$ cat src/rtl/mul4_seq_ctrl_if.sv
// rtl/mul4_seq_ctrl_if.sv - request/response bundle between requester and the 4x4 multiplier
interface mul4_seq_ctrl_if;
    logic       start;
    logic [3:0] multiplicand;
    logic [3:0] multiplier;
    logic       ready;
    logic       busy;
    logic       done;
    logic [7:0] product;

    modport master (
        output start, multiplicand, multiplier,
        input  ready, busy, done, product
    );

    modport slave (
        input  start, multiplicand, multiplier,
        output ready, busy, done, product
    );
endinterface

$ cat src/rtl/mul4_seq_ctrl.sv
// rtl/mul4_seq_ctrl.sv - sequential 4x4 shift-and-add multiplier around a shared 4-bit ripple adder
module Adder (
    input  logic [3:0] x,
    input  logic [3:0] y,
    input  logic       cin,
    output logic [3:0] s,
    output logic       cout
);
    logic carry;

    always_comb begin
        carry = cin;
        s     = '0;
        for (int i = 0; i < 4; i++) begin
            s[i]  = x[i] ^ y[i] ^ carry;
            carry = (x[i] & y[i]) | (carry & (x[i] ^ y[i]));
        end
        cout = carry;
    end
endmodule

module mul4_seq_ctrl (
    input  logic               clk,
    input  logic               rst_n,
    mul4_seq_ctrl_if.slave     bus
);
    typedef enum logic [1:0] {
        S_IDLE = 2'd0,
        S_CALC = 2'd1,
        S_DONE = 2'd2
    } state_t;

    state_t     state;
    state_t     state_next;

    logic [3:0] m;
    logic [3:0] a;
    logic [3:0] q;
    logic       c;
    logic [1:0] cnt;
    logic [7:0] product;

    logic [3:0] add_s;
    logic       add_cout;
    logic       sum_c;
    logic [3:0] sum_a;
    logic [3:0] shift_a;
    logic [3:0] shift_q;
    logic [1:0] cnt_inc;
    logic       last_step;

    logic       ready_d;
    logic       busy_d;
    logic       done_d;

    Adder u_adder (
        .x    (a),
        .y    (m),
        .cin  (1'b0),
        .s    (add_s),
        .cout (add_cout)
    );

    // c is cleared on accept and by every shift, so the no-add path keeps {0,A}
    always_comb begin
        sum_c = c;
        sum_a = a;
        if (q[0]) begin
            sum_c = add_cout;
            sum_a = add_s;
        end
        shift_a = {sum_c, sum_a[3:1]};
        shift_q = {sum_a[0], q[3:1]};
    end

    // Two-bit step counter as explicit toggle logic; the shared Adder is the only adder
    always_comb begin
        cnt_inc   = {cnt[1] ^ cnt[0], ~cnt[0]};
        last_step = (cnt == 2'd3);
    end

    always_ff @(posedge clk) begin
        if (!rst_n) begin
            state <= S_IDLE;
        end else begin
            state <= state_next;
        end
    end

    always_comb begin
        state_next = state;
        ready_d    = 1'b0;
        busy_d     = 1'b0;
        done_d     = 1'b0;
        case (state)
            S_IDLE: begin
                ready_d = 1'b1;
                if (bus.start) begin
                    state_next = S_CALC;
                end
            end
            S_CALC: begin
                busy_d = 1'b1;
                if (last_step) begin
                    state_next = S_DONE;
                end
            end
            S_DONE: begin
                busy_d     = 1'b1;
                done_d     = 1'b1;
                state_next = S_IDLE;
            end
            default: begin
                state_next = S_IDLE;
            end
        endcase
    end

    always_ff @(posedge clk) begin
        if (!rst_n) begin
            m       <= '0;
            a       <= '0;
            q       <= '0;
            c       <= 1'b0;
            cnt     <= '0;
            product <= '0;
        end else begin
            case (state)
                S_IDLE: begin
                    if (bus.start) begin
                        m   <= bus.multiplicand;
                        q   <= bus.multiplier;
                        a   <= '0;
                        c   <= 1'b0;
                        cnt <= '0;
                    end
                end
                S_CALC: begin
                    a   <= shift_a;
                    q   <= shift_q;
                    c   <= 1'b0;
                    cnt <= cnt_inc;
                    if (last_step) begin
                        product <= {shift_a, shift_q};
                    end
                end
                default: begin
                end
            endcase
        end
    end

    assign bus.ready   = ready_d;
    assign bus.busy    = busy_d;
    assign bus.done    = done_d;
    assign bus.product = product;
endmodule

$ cat src/flat_wrapper.sv
// flat-port wrapper written by rule: the top's interface ports become plain ports
module mul4_seq_ctrl_flat 
  (clk, rst_n, bus_start, bus_multiplicand, bus_multiplier, bus_ready, bus_busy, bus_done, bus_product);
  mul4_seq_ctrl_if bus_i ();
  input  logic clk;
  input  logic rst_n;
  input wire logic [$bits(bus_i.start)-1:0] bus_start;
  input wire logic [$bits(bus_i.multiplicand)-1:0] bus_multiplicand;
  input wire logic [$bits(bus_i.multiplier)-1:0] bus_multiplier;
  output wire logic [$bits(bus_i.ready)-1:0] bus_ready;
  output wire logic [$bits(bus_i.busy)-1:0] bus_busy;
  output wire logic [$bits(bus_i.done)-1:0] bus_done;
  output wire logic [$bits(bus_i.product)-1:0] bus_product;
  assign bus_i.start = bus_start;
  assign bus_i.multiplicand = bus_multiplicand;
  assign bus_i.multiplier = bus_multiplier;
  assign bus_ready = bus_i.ready;
  assign bus_busy = bus_i.busy;
  assign bus_done = bus_i.done;
  assign bus_product = bus_i.product;
  mul4_seq_ctrl u_core (.clk(clk), .rst_n(rst_n), .bus(bus_i));
endmodule
$ cat config.mk
export PLATFORM = asap7
export DESIGN_NAME = mul4_seq_ctrl_flat
export DESIGN_NICKNAME = d
export VERILOG_FILES = /design/src/rtl/mul4_seq_ctrl_if.sv /design/src/rtl/mul4_seq_ctrl.sv /design/src/flat_wrapper.sv
export SDC_FILE = /design/constraint.sdc
export NUM_CORES = 1
export LEC_CHECK = 0
export ABC_AREA = 1
export BUFFER_PORTS_ARGS = -buffer_cell BUFx2_ASAP7_75t_R
export CORE_MARGIN = 0.75
export CORE_UTILIZATION = 57
export CORNER = WC
export CTS_CLUSTER_SIZE = 40
export DETAILED_ROUTE_END_ITERATION = 16
export PLACE_DENSITY = 0.85
export REMOVE_ABC_BUFFERS = 1
export SLEW_MARGIN = 20
export SYNTH_ARGS = -nofsm -noshare
export SYNTH_HDL_FRONTEND = slang
export SYNTH_SLANG_ARGS = --single-unit
$ cat constraint.sdc
# times in ps, capacitances in fF
create_clock -name clk -period 594 [get_ports clk]
set_input_delay 89.1 -clock clk [delete_from_list [all_inputs] [get_ports clk]]
set_output_delay 89.1 -clock clk [all_outputs]
set_load 1 [all_outputs]
$ cat asap7_excerpts/config.mk
# From asap7/config.mk (excerpt)
# A value set with ?= is a default, which the design's own settings replace.
export DONT_USE_CELLS          = *x1p*_ASAP7* *xp*_ASAP7*
export DONT_USE_CELLS          += SDF* ICG*
export IO_PLACER_H             ?= M4
export IO_PLACER_V             ?= M5
export PLACE_DENSITY ?= 0.60
export MIN_ROUTING_LAYER       ?= M2
export MIN_CLK_ROUTING_LAYER   ?= M4
export MAX_ROUTING_LAYER       ?= M7
$ cat asap7_excerpts/tech.lef
# From asap7/lef/asap7_tech_1x_201209.lef (excerpt)
LAYER M2
  TYPE ROUTING ;
  DIRECTION HORIZONTAL ;
  WIDTH 0.018 ;
  PITCH 0.045 0.036 ;
END M2
LAYER M3
  TYPE ROUTING ;
  DIRECTION VERTICAL ;
  PITCH 0.036 ;
  WIDTH 0.018 ;
END M3
LAYER M4
  TYPE ROUTING ;
  DIRECTION HORIZONTAL ;
  PITCH 0.048 ;
  WIDTH 0.024 ;
END M4
LAYER M5
  TYPE ROUTING ;
  DIRECTION VERTICAL ;
  PITCH 0.048 ;
  WIDTH 0.024 ;
END M5
LAYER M6
  TYPE ROUTING ;
  DIRECTION HORIZONTAL ;
  PITCH 0.064 ;
  WIDTH 0.032 ;
END M6
LAYER M7
  TYPE ROUTING ;
  DIRECTION VERTICAL ;
  PITCH 0.064 ;
  WIDTH 0.032 ;
  TYPE ROUTING ;
  DIRECTION VERTICAL ;
END M7
# From asap7/lef/asap7sc7p5t_28_R_1x_220121a.lef (excerpt)
SITE asap7sc7p5t
  CLASS CORE ;
  SIZE 0.054 BY 0.270 ;
END asap7sc7p5t
$ cat asap7_excerpts/setRC.tcl
# From asap7/setRC.tcl (excerpt)
# kohm/um and fF/um, for estimates until the routed wires are extracted.
set_layer_rc -layer M2 -resistance 4.62311E-02 -capacitance 1.84542E-01
set_layer_rc -layer M3 -resistance 3.63251E-02 -capacitance 1.53955E-01
set_layer_rc -layer M4 -resistance 2.03083E-02 -capacitance 1.89434E-01
set_layer_rc -layer M5 -resistance 1.93005E-02 -capacitance 1.71593E-01
set_layer_rc -layer M6 -resistance 1.18619E-02 -capacitance 1.76146E-01
set_layer_rc -layer M7 -resistance 1.25311E-02 -capacitance 1.47030E-01
set_wire_rc -signal -resistance 3.23151E-02 -capacitance 1.73323E-01
set_wire_rc -clock -resistance 5.13971E-02 -capacitance 1.44549E-01
$ cat asap7_excerpts/cells.lib
/* Parts of the Liberty data used for synthesis and timing (excerpt, values as in the source). It
   holds, for a selection of cell families, the type with the most instances after synthesis of run
   1. Some cells of the worst setup path after synthesis of run 1 are included. Some of that path's
   arcs have their delay table, in full. Of an arc's conditions, only those that set its delay on
   the path are kept. Units and nominal conditions, the same in each file, are given once.
   Everything else is left out. */
/* asap7/lib/NLDM/asap7sc7p5t_AO_RVT_SS_nldm_211120.lib.gz */
library (asap7sc7p5t_AO_RVT_SS_nldm_211120) {
  delay_model : table_lookup;
  capacitive_load_unit (1,ff);
  leakage_power_unit : "1pW";
  time_unit : "1ps";
  voltage_unit : "1V";
  nom_temperature : 100;
  nom_voltage : 0.63;
  operating_conditions (PVT_0P63V_100C) {
    process : 1;
    temperature : 100;
    voltage : 0.63;
  }
  cell (AOI21x1_ASAP7_75t_R) {
    area : 0.11664;
    leakage_power () {
      value : 1808.77;
    }
    pin (Y) {
      direction : output;
      function : "(!A1 * !B) + (!A2 * !B)";
    }
    pin (A1) {
      direction : input;
      capacitance : 1.02945;
      rise_capacitance : 1.02081;
      fall_capacitance : 1.02945;
    }
    pin (A2) {
      direction : input;
      capacitance : 0.885352;
      rise_capacitance : 0.885352;
      fall_capacitance : 0.883103;
    }
    pin (B) {
      direction : input;
      capacitance : 1.06635;
      rise_capacitance : 1.06635;
      fall_capacitance : 1.06424;
    }
  }
}
/* asap7/lib/NLDM/asap7sc7p5t_INVBUF_RVT_SS_nldm_220122.lib.gz */
library (asap7sc7p5t_INVBUF_RVT_SS_nldm_211120) {
  lu_table_template (delay_template_7x7_x1) {
    variable_1 : input_net_transition;
    variable_2 : total_output_net_capacitance;
  }
  cell (INVx1_ASAP7_75t_R) {
    area : 0.04374;
    leakage_power () {
      value : 707.158;
    }
    pin (Y) {
      direction : output;
      function : "!A";
      timing () {
        related_pin : "A";
        timing_sense : negative_unate;
        timing_type : combinational;
        cell_fall (delay_template_7x7_x1) {
          index_1 ("5, 10, 20, 40, 80, 160, 320");
          index_2 ("0.72, 1.44, 2.88, 5.76, 11.52, 23.04, 46.08");
          values ( \
            "8.10077, 11.6397, 18.61, 32.5206, 60.4052, 116.053, 227.272", \
            "10.0385, 13.475, 20.5114, 34.4091, 62.2385, 117.783, 229.035", \
            "13.3213, 17.2632, 24.2587, 38.2193, 66.037, 121.527, 232.688", \
            "17.9629, 23.5335, 31.9242, 45.8725, 73.6283, 129.002, 240.03", \
            "24.2246, 32.2549, 44.0278, 61.344, 89.3587, 144.255, 254.776", \
            "32.7812, 43.8698, 60.0924, 84.6722, 119.795, 176.055, 286.655", \
            "43.8774, 59.4999, 82.2933, 116.631, 166.354, 236.966, 349.355" \
          );
        }
      }
    }
    pin (A) {
      direction : input;
      capacitance : 0.578766;
      rise_capacitance : 0.578766;
      fall_capacitance : 0.578112;
    }
  }
}
/* asap7/lib/NLDM/asap7sc7p5t_SEQ_RVT_SS_nldm_220123.lib */
library (asap7sc7p5t_SEQ_RVT_SS_nldm_220123) {
  lu_table_template (delay_template_7x7) {
    variable_1 : input_net_transition;
    variable_2 : total_output_net_capacitance;
  }
  cell (DFFHQNx1_ASAP7_75t_R) {
    area : 0.2916;
    leakage_power () {
      value : 3148.24;
    }
    pin (QN) {
      direction : output;
      function : "IQN";
      timing () {
        related_pin : "CLK";
        timing_sense : non_unate;
        timing_type : rising_edge;
        cell_rise (delay_template_7x7) {
          index_1 ("5, 10, 20, 40, 80, 160, 320");
          index_2 ("0.72, 1.44, 2.88, 5.76, 11.52, 23.04, 46.08");
          values ( \
            "68.8935, 76.5347, 89.0468, 110.158, 148.157, 222.098, 369.315", \
            "70.7005, 78.3365, 90.8545, 111.962, 149.964, 223.905, 371.122", \
            "74.3807, 82.0118, 94.5251, 115.641, 153.635, 227.579, 374.803", \
            "81.1795, 88.81, 101.323, 122.435, 160.434, 234.392, 381.591", \
            "91.51, 99.1698, 111.686, 132.8, 170.79, 244.732, 391.961", \
            "106.218, 113.873, 126.389, 147.51, 185.513, 259.439, 406.666", \
            "126.752, 134.408, 146.944, 168.06, 206.058, 280.033, 427.459" \
          );
        }
      }
    }
    pin (CLK) {
      direction : input;
      capacitance : 0.446638;
      rise_capacitance : 0.446567;
      fall_capacitance : 0.446638;
    }
    pin (D) {
      direction : input;
      capacitance : 0.524726;
      rise_capacitance : 0.524726;
      fall_capacitance : 0.518657;
    }
    ff (IQN,IQNN) {
      clocked_on : "CLK";
      next_state : "!D";
    }
  }
}
/* asap7/lib/NLDM/asap7sc7p5t_SIMPLE_RVT_SS_nldm_211120.lib.gz */
library (asap7sc7p5t_SIMPLE_RVT_SS_nldm_211120) {
  lu_table_template (delay_template_7x7_x1) {
    variable_1 : input_net_transition;
    variable_2 : total_output_net_capacitance;
  }
  cell (FAx1_ASAP7_75t_R) {
    area : 0.20412;
    pin (CON) {
      direction : output;
      function : "(!A * !B) + (!A * !CI) + (!B * !CI)";
    }
    pin (SN) {
      direction : output;
      function : "(A * B * !CI) + (A * !B * CI) + (!A * B * CI) + (!A * !B * !CI)";
      timing () {
        related_pin : "CON";
        timing_sense : negative_unate;
        timing_type : combinational_fall;
        when : "(A * B * !CI)";
        cell_fall (delay_template_7x7_x1) {
          index_1 ("5, 10, 20, 40, 80, 160, 320");
          index_2 ("0.72, 1.44, 2.88, 5.76, 11.52, 23.04, 46.08");
          values ( \
            "12.6039, 17.5573, 27.3107, 46.6968, 85.3799, 162.684, 317.284", \
            "14.3896, 19.342, 29.1364, 48.5374, 87.2172, 164.574, 319.148", \
            "18.0133, 22.9981, 32.7617, 52.1549, 90.8735, 168.256, 322.784", \
            "24.0216, 30.1571, 40.2189, 59.6543, 98.2342, 175.656, 330.342", \
            "32.0357, 40.5144, 53.7964, 74.6572, 113.298, 190.663, 344.961", \
            "42.3928, 54.2927, 72.6105, 100.436, 142.833, 220.702, 375.271", \
            "56.4104, 72.7694, 98.4662, 136.505, 194.663, 280.695, 434.569" \
          );
        }
      }
    }
    pin (A) {
      direction : input;
      capacitance : 1.68142;
      rise_capacitance : 1.68142;
      fall_capacitance : 1.67812;
    }
    pin (B) {
      direction : input;
      capacitance : 1.83977;
      rise_capacitance : 1.83875;
      fall_capacitance : 1.83977;
    }
    pin (CI) {
      direction : input;
      capacitance : 1.3961;
      rise_capacitance : 1.3915;
      fall_capacitance : 1.3961;
    }
  }
  cell (NAND2x1_ASAP7_75t_R) {
    area : 0.08748;
    leakage_power () {
      value : 1019.9;
    }
    pin (Y) {
      direction : output;
      function : "(!A) + (!B)";
    }
    pin (A) {
      direction : input;
      capacitance : 0.924899;
      rise_capacitance : 0.924899;
      fall_capacitance : 0.89242;
    }
    pin (B) {
      direction : input;
      capacitance : 0.924444;
      rise_capacitance : 0.924352;
      fall_capacitance : 0.924444;
    }
  }
}
### Use of the excerpt's cells after synthesis of run 1

Cells by type
* NAND2x1: count 35, area 3.062 um2
* DFFHQNx1: count 24, area 6.998 um2
* INVx1: count 23, area 1.006 um2
* AOI21x1: count 22, area 2.566 um2
* FAx1: count 3, area 0.612 um2
* types not in the excerpt (16): count 54, area 5.161 um2
* total: count 161, area 19.406 um2

### Slew, load and delay along the worst setup path after synthesis of run 1

No wires, ideal clock.

* path kind: flip-flop to flip-flop
* launch clock arrival: 0.0 ps

Arcs
* DFFHQNx1: pins CLK -> QN, transitions rise -> rise, slew at the input 0.0 ps, fanout 5, load capacitance 4.09 fF, arc delay 96.1 ps
* NOR2x1: pins A -> Y, transitions rise -> fall, slew at the input 75.0 ps, fanout 1, load capacitance 1.40 fF, arc delay 37.2 ps
* FAx1: pins CI -> CON, transitions fall -> rise, slew at the input 36.6 ps, fanout 1, load capacitance 0.58 fF, arc delay 35.3 ps
* INVx1: pins A -> Y, transitions rise -> fall, slew at the input 54.6 ps, fanout 1, load capacitance 1.40 fF, arc delay 26.3 ps
* FAx1: pins CI -> CON, transitions fall -> rise, slew at the input 27.4 ps, fanout 1, load capacitance 0.58 fF, arc delay 32.4 ps
* INVx1: pins A -> Y, transitions rise -> fall, slew at the input 52.6 ps, fanout 1, load capacitance 1.40 fF, arc delay 25.9 ps
* FAx1: pins CI -> CON, transitions fall -> rise, slew at the input 26.9 ps, fanout 1, load capacitance 0.96 fF, arc delay 37.2 ps
* FAx1: pins CON -> SN, transitions rise -> fall, slew at the input 62.4 ps, fanout 1, load capacitance 0.49 fF, arc delay 26.1 ps
* OR2x2: pins B -> Y, transitions fall -> fall, slew at the input 36.3 ps, fanout 1, load capacitance 0.92 fF, arc delay 42.0 ps
* NAND2x1: pins B -> Y, transitions fall -> rise, slew at the input 15.5 ps, fanout 2, load capacitance 1.85 fF, arc delay 23.5 ps
* NAND2x1: pins B -> Y, transitions rise -> fall, slew at the input 37.8 ps, fanout 1, load capacitance 0.88 fF, arc delay 18.3 ps
* AOI21x1: pins A2 -> Y, transitions fall -> rise, slew at the input 20.3 ps, fanout 1, load capacitance 0.52 fF, arc delay 17.6 ps

* data arrival time: 417.9 ps
* data required time: 564.1 ps
* setup slack: 146.2 ps

==> results of run 1 <==
cell families (layout without fill, tap and decap cells):
logic type	after synthesis	after routing	share of synthesized area [%]
AND/OR/NAND/NOR	65	65	30.88
adder cells (fa/ha/maj)	3	3	3.156
buffers and inverters	32	54	8.415
AO/OA/AOI/OAI	36	36	20.66
XOR/XNOR	1	1	0.8264
flip-flops	24	24	36.06
area by class of cell:
cell class              instances  area (um^2)  area share (%)
well taps                      42        1.225           5.501
repair buffers                 21        1.531           6.876
flip-flops and latches         24        6.998           31.43
clock buffers                   4       0.3353           1.506
multi-input cells             105        10.77           48.40
inverters                      29        1.400           6.287
per-stage QoR:
stage / area [um^2] / hold slack (ps) / instances / setup slack, ps
after detailed placement: 21.93 / 99.33 / 221 / 125.7
after floorplan: 19.17 / 89.64 / 158 / 145.3
after global placement: 21.93 / 96.77 / 221 / 136.6
after CTS: 22.26 / 39.87 / 225 / 107.6
after global routing: 22.26 / 35.82 / 225 / 88.10
final: 22.26 / 41.43 / 225 / 109.9
critical path, cell delays in order, from the launching register on:
cell,delay [ps]
DFFHQNx1,120
NOR2x1,40
FAx1,38
INVx1,28
FAx1,35
INVx1,27
FAx1,66
OR2x2,43
NAND2x1,25
NAND2x1,19
AOI21x1,19
sequential cells by signal (all words and copies together) (netlist names):
signal and count:
u_core.cnt 2, u_core.bus.product 8, u_core.a 4, u_core.m 4
u_core.q 4, u_core.state 2
worst min-delay path by stage:
stage | slack [ps] | end | cells past startpoint
finish | 41 | u_core.q[2]$_SDFFE_PN0P_ | 3
CTS | 40 | u_core.m[3]$_SDFFE_PN0P_ | 3
global route | 36 | u_core.q[2]$_SDFFE_PN0P_ | 3
detailed placement | 99 | u_core.m[3]$_SDFFE_PN0P_ | 2
global placement | 97 | u_core.m[3]$_SDFFE_PN0P_ | 2
floorplan | 90 | u_core.q[0]$_SDFFE_PN0P_ | 2
power breakdown:
part | switching [mW] | internal (mW) | total, mW | leakage [nW]
combinational | 0.00714 | 0.00427 | 0.0116 | 189
sequential | 0.00178 | 0.0392 | 0.0410 | 63.0
clock | 0.0112 | 0.00647 | 0.0177 | 4.71
total | 0.0201 | 0.0499 | 0.0703 | 257
layer usage:
metal  global-route usage, %  vias up
M1                         -      526
M7                         0        -
M3                     16.27       54
M2                     16.43      653
M4                     1.784       10
M6                         0        0
M5                     2.641        0
cell usage in the layout, fill, tap and decap left out:
cell type and count:
AND3x1 1, AND2x2 2, INVx4 1, AOI21x1 22
NOR3x1 1, XOR2x2 1, FAx1 3, NAND2x2 2
BUFx4f 1, OAI21x1 6, INVx1 23, NOR2x1 17
AO21x1 5, NAND2x1 35, INVx2 4, OA21x2 3
DFFHQNx1 24, NOR2x2 2, OR2x2 5, BUFx2 24
INVx3 1
==> flow_metrics.tcl, run 1 <==
set metrics [dict create \
    outcome "finished clean" \
    synth_top_cells_by_area "DFFHQNx1, NAND2x1, AOI21x1, NOR2x1, INVx1" \
    ys_warn_count 1 \
    worst_slew_pin_slew_ps 156.1 \
    total_power_mw 0.07028 \
    finClkSkew_ps 6.952 \
    route.m4.wl_um 23 \
    grt_pass1_wl_um 511 \
    routedLengthm2_um 106 \
    cts-root-buf "BUFx2" \
    rr_worst_depth 10 \
    rr_startpoint "u_core.m[0]$_SDFFE_PN0P_" \
    die_height_um 7.334 \
    r2r_slack_ps 110 \
    initial_core_util_pct 59.24 \
    final-setup-viol-count 0 \
    yosysTopAreaCellShare_pct 36.06 \
    maxCapViolCount 0 \
    syn_inst 161 \
    critPathLaunchType "register" \
    clockBufferDepth 2 \
    slew_headroom_pct 51.23 \
    first_pass_iters 2 \
    postSynthAreaPerCell_um2 0.1205 \
    cts_resized 0 \
    p_leak_nw 256.8 \
    die_w_um 7.334 \
    ys_seq_area_share_pct 36.06 \
    wl_um 282 \
    numCtsBuffers 3 \
    powerDensity_nw_per_um2 3157 \
    synth-seq-cells 24 \
    htree_levels 1 \
    area_growth_pct 14.73 \
    synthArstFlopShare_pct 0 \
    portBuffers 21 \
    via_per_inst 5.524 \
    post-synth-top-area-cell "DFFHQNx1" \
    drc 0 \
    postCtsSetupRepairBufs 0 \
    dieArea_um2 53.79 \
    track_usage_pct 7.625 \
    antenna_left 0 \
    rsz0062_at_grt "no" \
    utilization_pct 67.96 \
    cp.arrival_ps 534 \
    fin_nets 198 \
    post-route-min-period_ps 484.1 \
    hold_violations 0 \
    drtIter0Drc 21 \
    cp.required_ps 644 \
    rr_endpoint "u_core.bus.product[6]$_SDFFE_PN0P_" \
    clk_latency_ps 73 \
    synth.most_common_cell "NAND2x1" \
    drive_gt1_share_pct 25.14 \
    criticalPathCategory "reg2reg" \
    fmax_ghz 2.066 \
    fp-row-count 21 \
    dpl.hpwl_um 221.8 \
    netlist_area_um2 19.41 \
    cp_max_fo 5 \
    boundaryPins 22 \
    hp-start "bus_multiplier[2]" \
    tns_ps 0 \
    numClockSinks 24 \
    grt_max_degree 18 \
    endpoint "u_core.bus.product[6]$_SDFFE_PN0P_" \
    synth_commonest_cells "NAND2x1, DFFHQNx1, INVx1" \
    hold_buffers 0 \
    core-area_um2 32.76 \
    grt_pass1_vias 1275 \
    diodes 0 \
    maxUsedRoutingLayer "M5" \
    dr_wl_m3_um 144 \
    routedWlPerCell_um 1.253 \
    hold_path.class "in2reg" \
    nFillCells 183 \
    routabilityCongestion 0.4776 \
    ir_drop_uv 2445 \
    slew_violations 0 \
    end_kind "register" \
    min_period_over_period_pct 81.50 \
    clk_pin_slew_ps 63 \
    crit_start "u_core.m[0]$_SDFFE_PN0P_" \
    vias 1243 \
    overflow 0 \
    tritoncts "built" \
    yosysUniqueCellTypes 21 \
    synth-main-ff-cell "DFFHQNx1" \
]
Power figures use the tool's default switching activity.
==> inputs of run 2 (changes only) <==
- CORE_UTILIZATION: 57 -> 51
- PLACE_DENSITY: 0.85 -> 0.81
- clock period: 594 -> 390 ps (I/O delays scaled with it)
==> flow_metrics.tcl, run 2 (synthesis results as in run 1) <==
set metrics [dict create \
    drtIter0Drc 14 \
    wl_um 291 \
    criticalPathCategory "reg2reg" \
    finClkSkew_ps 7.854 \
    netSwitchingPower_mw 0.02973 \
    numCtsBuffers 3 \
    fin_nets 206 \
    cp.required_ps 446 \
    hold_path.class "in2reg" \
    portBuffers 21 \
    tritoncts "built" \
    clk_latency_ps 72 \
    boundaryPins 22 \
    crit_chain "NOR2x1 > FAx1 > INVx1 > FAx1 > INVx1 > FAx1 > OR2x2 > NAND2x2 > NAND2x1 > AOI21x1" \
    initial_core_util_pct 53.07 \
    fp-row-count 22 \
    maxCapViolCount 0 \
    slew_headroom_pct 54.17 \
    rr_startpoint "u_core.m[0]$_SDFFE_PN0P_" \
    min_path_cells 3 \
    violations "negative setup slack" \
    switching_share_pct 28.85 \
    routabilityCongestion 0.4849 \
    overflow 0 \
    cp_max_fo 2 \
    end_kind "register" \
    critPathLaunchType "register" \
    outcome "finished with violations" \
    clk_pin_slew_ps 60 \
    layout_setup_ws_ps -36.60 \
    antenna_left 0 \
    fmax_ghz 2.344 \
    die_w_um 7.668 \
    final-setup-viol-count 2 \
    nFillCells 194 \
    rr_worst_depth 10 \
    min_period_over_period_pct 109.4 \
    p_leak_nw 271.6 \
    post-route-min-period_ps 426.6 \
    regMostFlops "u_core.bus.product" \
    slowest_stage "DFFHQNx1" \
    die_height_um 7.668 \
    vias 1254 \
    power_frac_comb_pct 18.2 \
    core-area_um2 36.57 \
    powerDensity_nw_per_um2 4499 \
    cp.arrival_ps 483 \
    final_common_cell "NAND2x1" \
    grt_pass1_wl_um 532 \
    slowest_delay_ps 95 \
    hold_violations 0 \
    hp-start "bus_multiplicand[2]" \
    grt_pass1_vias 1316 \
    drc 0 \
    grt_max_degree 13 \
    routedWlPerCell_um 1.244 \
    track_usage_pct 7.065 \
    cpMostUsedCell "FAx1" \
    slew_violations 0 \
    crit_start "u_core.m[0]$_SDFFE_PN0P_" \
    dpl.hpwl_um 234.1 \
    drive_gt1_share_pct 28.42 \
    area_growth_pct 18.03 \
    cts-root-buf "BUFx2" \
    first_pass_iters 2 \
    largest_reg_flops 8 \
    rsz0062_at_grt "yes" \
    clockPowerShare_pct 21.5 \
    hold_buffers 0 \
    layout_common_cells "NAND2x1, BUFx2, DFFHQNx1" \
    total_power_mw 0.1031 \
    worst_slew_pin_slew_ps 146.7 \
    htree_levels 1 \
    via_per_inst 5.359 \
    pwr-share-seq_pct 60.3 \
    tns_ps -73.00 \
    clockBufferDepth 2 \
    diodes 0 \
    dieArea_um2 58.80 \
    ir_drop_uv 1734 \
    p_int_mw 0.07305 \
    numClockSinks 24 \
    utilization_pct 62.64 \
]
[run 2: cell count changes in the layout (fill, tap and decap cells not counted)]
cell     before  now
BUFx4f        1    0
BUFx2        24   28
BUFx3         0    4
NAND2x1      35   34
NAND2x2       2    3
[run 2: through the flow]
stage	cells	cell area (um^2)	hold slack (ps)	worst slack, ps
floorplan	158	19.17	59.04	-58.75
global placement	228	22.37	97.13	-30.94
detailed placement	228	22.37	102.3	-37.43
CTS	234	22.82	12.23	-42.14
global route	234	22.91	9.840	-53.93
finish	234	22.91	13.11	-36.60
[run 2: path summary, 6_finish.rpt]
kind                            slack, ps                                  to
worst max-delay path                  -37            u_core.a[2]$_SDFFE_PN0P_
worst min-delay path                   13            u_core.m[2]$_SDFFE_PN0P_
worst max register to register        -37            u_core.a[2]$_SDFFE_PN0P_
worst min register to register        102  u_core.bus.product[7]$_SDFFE_PN0P_
[run 2: routing by layer]
layer	GRT usage [%]	vias to the layer above	wire length, um
M5	1.897	0	7
M7	0	-	0
M1	-	541	-
M4	2.369	10	22
M6	0	0	0
M2	15.12	660	114
M3	14.79	43	146
[run 2: power groups by stage]
| stage | registers, mW | logic (mW) | clock network [mW] |
|---|---|---|---|
| 6_report | 0.0621 | 0.0188 | 0.0221 |
| 5_1_grt | 0.0624 | 0.0201 | 0.0248 |
| 4_1_cts | 0.0621 | 0.0188 | 0.0229 |
| 3_5_place_dp | 0.0647 | 0.0184 | 0 |
| 3_3_place_gp | 0.0646 | 0.0182 | 0 |
| 2_1_floorplan | 0.0646 | 0.0138 | 0 |
[run 2: timing repair]
action / CTS / global route
resized for setup: 0 / 3
setup buffers: 3 / 0
pin swaps: 0 / 1
endpoints found under the setup margin: 4 / 5
[run 2: area by class of cell]
cell class / count / area, um^2 / share of cell area, %
Inverter: 29 / 1.400 / 6.111
Clock buffer: 3 / 0.2187 / 0.9548
Sequential cell: 24 / 6.998 / 30.55
Tap cell: 44 / 1.283 / 5.602
Timing Repair Buffer: 29 / 2.172 / 9.484
Multi-Input combinational cell: 105 / 10.83 / 47.29
[run 2: worst max-delay path: cells and delay by family, from the launching register on]
family          cells  cell delay (ps)
flops               1               95
buf+inv             2               54
fa+ha+maj           3              132
compound gates      1               18
simple gates        4              112
==> inputs of run 3 (changes only) <==
- SYNTH_HIERARCHICAL: unset -> 1
- SYNTH_MINIMUM_KEEP_SIZE: unset -> 0
==> flow_metrics.tcl, run 3 <==
set metrics [dict create \
    synth_commonest_cells "DFFHQNx1, INVx1, AOI21x1, NAND2x1, NOR2x1" \
    antenna_left 0 \
    cp.required_ps 444 \
    slew_headroom_pct 54.54 \
    numCtsBuffers 3 \
    maxCapViolCount 0 \
    fp-row-count 22 \
    regMostFlops "u_core/bus.product" \
    multiInputGateArea_um2 10.56 \
    clk_pin_slew_ps 67 \
    fin_nets 218 \
    outcome "finished with violations" \
    netlist_area_um2 19.81 \
    holdWs_ps 8.537 \
    track_usage_pct 6.836 \
    htree_levels 1 \
    fmax_ghz 1.831 \
    ys_seq_area_share_pct 35.32 \
    min_period_over_period_pct 140.1 \
    grt_pass1_vias 1362 \
    yosysTopAreaCellShare_pct 35.32 \
    hold_violations 0 \
    boundaryPins 22 \
    ys_warn_count 34 \
    hold_path.class "in2reg" \
    ir_drop_uv 1639 \
    routabilityCongestion 0.4967 \
    initial_core_util_pct 53.72 \
    yosysUniqueCellTypes 21 \
    postSynthAreaPerCell_um2 0.1186 \
    overflow 0 \
    dpl.hpwl_um 239.1 \
    largest_reg_flops 8 \
    violations "negative setup slack" \
    wl_um 296 \
    final-setup-viol-count 8 \
    drtIter0Drc 38 \
    cp.arrival_ps 600 \
    finClkSkew_ps 7.744 \
    r2r_slack_ps -156 \
    synthArstFlopShare_pct 0 \
    diodes 0 \
    die_height_um 7.733 \
    nFillCells 199 \
    cts-root-buf "BUFx2" \
    cp_max_fo 2 \
    criticalPathCategory "reg2reg" \
    p_leak_nw 301.2 \
    worst_slew_pin_slew_ps 145.5 \
    synth.most_common_cell "DFFHQNx1" \
    clk_latency_ps 75 \
    utilization_pct 64.78 \
    hold_end "u_core/q[1]$_SDFFE_PN0P_" \
    syn_inst 167 \
    first_pass_iters 2 \
    routedWlPerCell_um 1.203 \
    core-area_um2 36.89 \
    via_per_inst 5.415 \
    dieArea_um2 59.80 \
    critPathLaunchType "register" \
    portBuffers 21 \
    die_w_um 7.733 \
    synth-seq-cells 24 \
    vias 1332 \
    grt_pass1_wl_um 527 \
    min_path_cells 3 \
    post-synth-top-area-cell "DFFHQNx1" \
    tritoncts "built" \
    layout_setup_ws_ps -156.3 \
    area_growth_pct 20.60 \
    crit_start "u_core/a[0]$_SDFFE_PN0P_" \
    synth-main-ff-cell "DFFHQNx1" \
    numClockSinks 24 \
    end_kind "register" \
    final_common_cell "BUFx2" \
    regArea_um2 7.013 \
    drive_gt1_share_pct 34.16 \
    rr_startpoint "u_core/a[0]$_SDFFE_PN0P_" \
    hp-start "bus_multiplier[1]" \
    rsz0062_at_grt "yes" \
    powerDensity_nw_per_um2 4860 \
    slew_violations 0 \
    grt_max_degree 16 \
    synth_top_cells_by_area "DFFHQNx1, AOI21x1, NAND2x1, NOR2x1, INVx1" \
    layout_common_cells "BUFx2, DFFHQNx1, AOI21x1" \
    rr_endpoint "u_core/bus.product[6]$_SDFFE_PN0P_" \
    rr_worst_depth 13 \
    drc 0 \
    post-route-min-period_ps 546.3 \
    clockBufferDepth 2 \
]
run 3: cell count changes after synthesis, moves of 2 or more:
cell     previous run  this run
OAI21x1             6         8
OR2x2               5         3
INVx2               4         2
BUFx3               1         4
INVx3               1         8
NAND2x1            35        22
AND3x1              1         5
AO21x1              5        10
NOR2x1             17        19
AND2x2              2         4
run 3: worst max-delay path by stage:
stage	to	slack [ps]	cells past startpoint
after floorplan	u_core/a[2]$_SDFFE_PN0P_	-137	13
after global placement	u_core/a[2]$_SDFFE_PN0P_	-145	13
after detailed placement	u_core/a[2]$_SDFFE_PN0P_	-161	13
after CTS	u_core/bus.product[6]$_SDFFE_PN0P_	-161	13
after global routing	u_core/bus.product[6]$_SDFFE_PN0P_	-187	13
final	u_core/bus.product[6]$_SDFFE_PN0P_	-156	13
run 3: critical path: stages, from the launching register on:
cell and delay (ps):
DFFHQNx1 97, INVx2 22, FAx1 46, INVx3 20, FAx1 47, INVx3 20
FAx1 45, INVx3 21, FAx1 93, INVx3 20, NOR2x1 19, AOI21x1 35
NAND2x1 21, AOI21x1 19
run 3: report_power, final:
part	internal (mW)	total, mW	leakage (nW)	switching, mW
clock network	0.00986	0.0278	4.71	0.0179
registers	0.0601	0.0627	63.5	0.00260
logic	0.0104	0.0256	233	0.0150
total	0.0804	0.116	301	0.0355
run 3: cells by family (layout without fill, tap and decap cells):
| family | after synthesis | after routing | share of synthesized area, % |
|---|---|---|---|
| buffers and inverters | 41 | 76 | 12.36 |
| DFF | 24 | 24 | 35.32 |
| other | 1 | 1 | 0.2208 |
| adders and majority gates | 4 | 4 | 4.121 |
| AOI/OAI and AO/OA | 42 | 42 | 23.11 |
| and+or+nand+nor | 55 | 55 | 24.87 |
run 3: what timing repair did:
action	in CTS	in global routing
setup endpoints to repair	9	10
hold buffers	0	0
setup buffers	2	3
pin swaps	4	2
gates resized for setup	5	2
run 3: layout make-up:
| cell class | instances | share of cell area, % |
|---|---|---|
| multi-input combinational | 101 | 44.17 |
| tap | 44 | 5.369 |
| timing repair buffer | 37 | 11.53 |
| tie | 1 | 0.1830 |
| clock buffer | 4 | 1.403 |
| inverter | 35 | 7.993 |
| sequential | 24 | 29.35 |
run 3: per-layer routing:
layer  up-vias  part of all wire, %  global-route usage, %  routed length (um)
M1         566                    -                      -                   -
M7           -                    0                      0                   0
M5           0                  2.7                  2.030                   8
M4          12                  6.8                  2.420                  20
M3          51                   52                  14.48                 154
M6           0                    0                      0                   0
M2         703                   38                  14.11                 113
run 3: metrics by stage:
| stage | instances | TNS [ps] | worst slack, ps | power, mW | cell area [um^2] |
|---|---|---|---|---|---|
| global placement | 238 | -663.9 | -144.9 | 0.08960 | 22.98 |
| global route | 246 | -907.8 | -187.3 | 0.1196 | 23.90 |
| CTS | 244 | -730.1 | -161.2 | 0.1160 | 23.66 |
| finish | 246 | -703.6 | -156.3 | 0.1161 | 23.90 |
| detailed placement | 238 | -772.5 | -161.0 | 0.09005 | 22.98 |
| floorplan | 161 | -556.2 | -136.8 | 0.08339 | 19.25 |
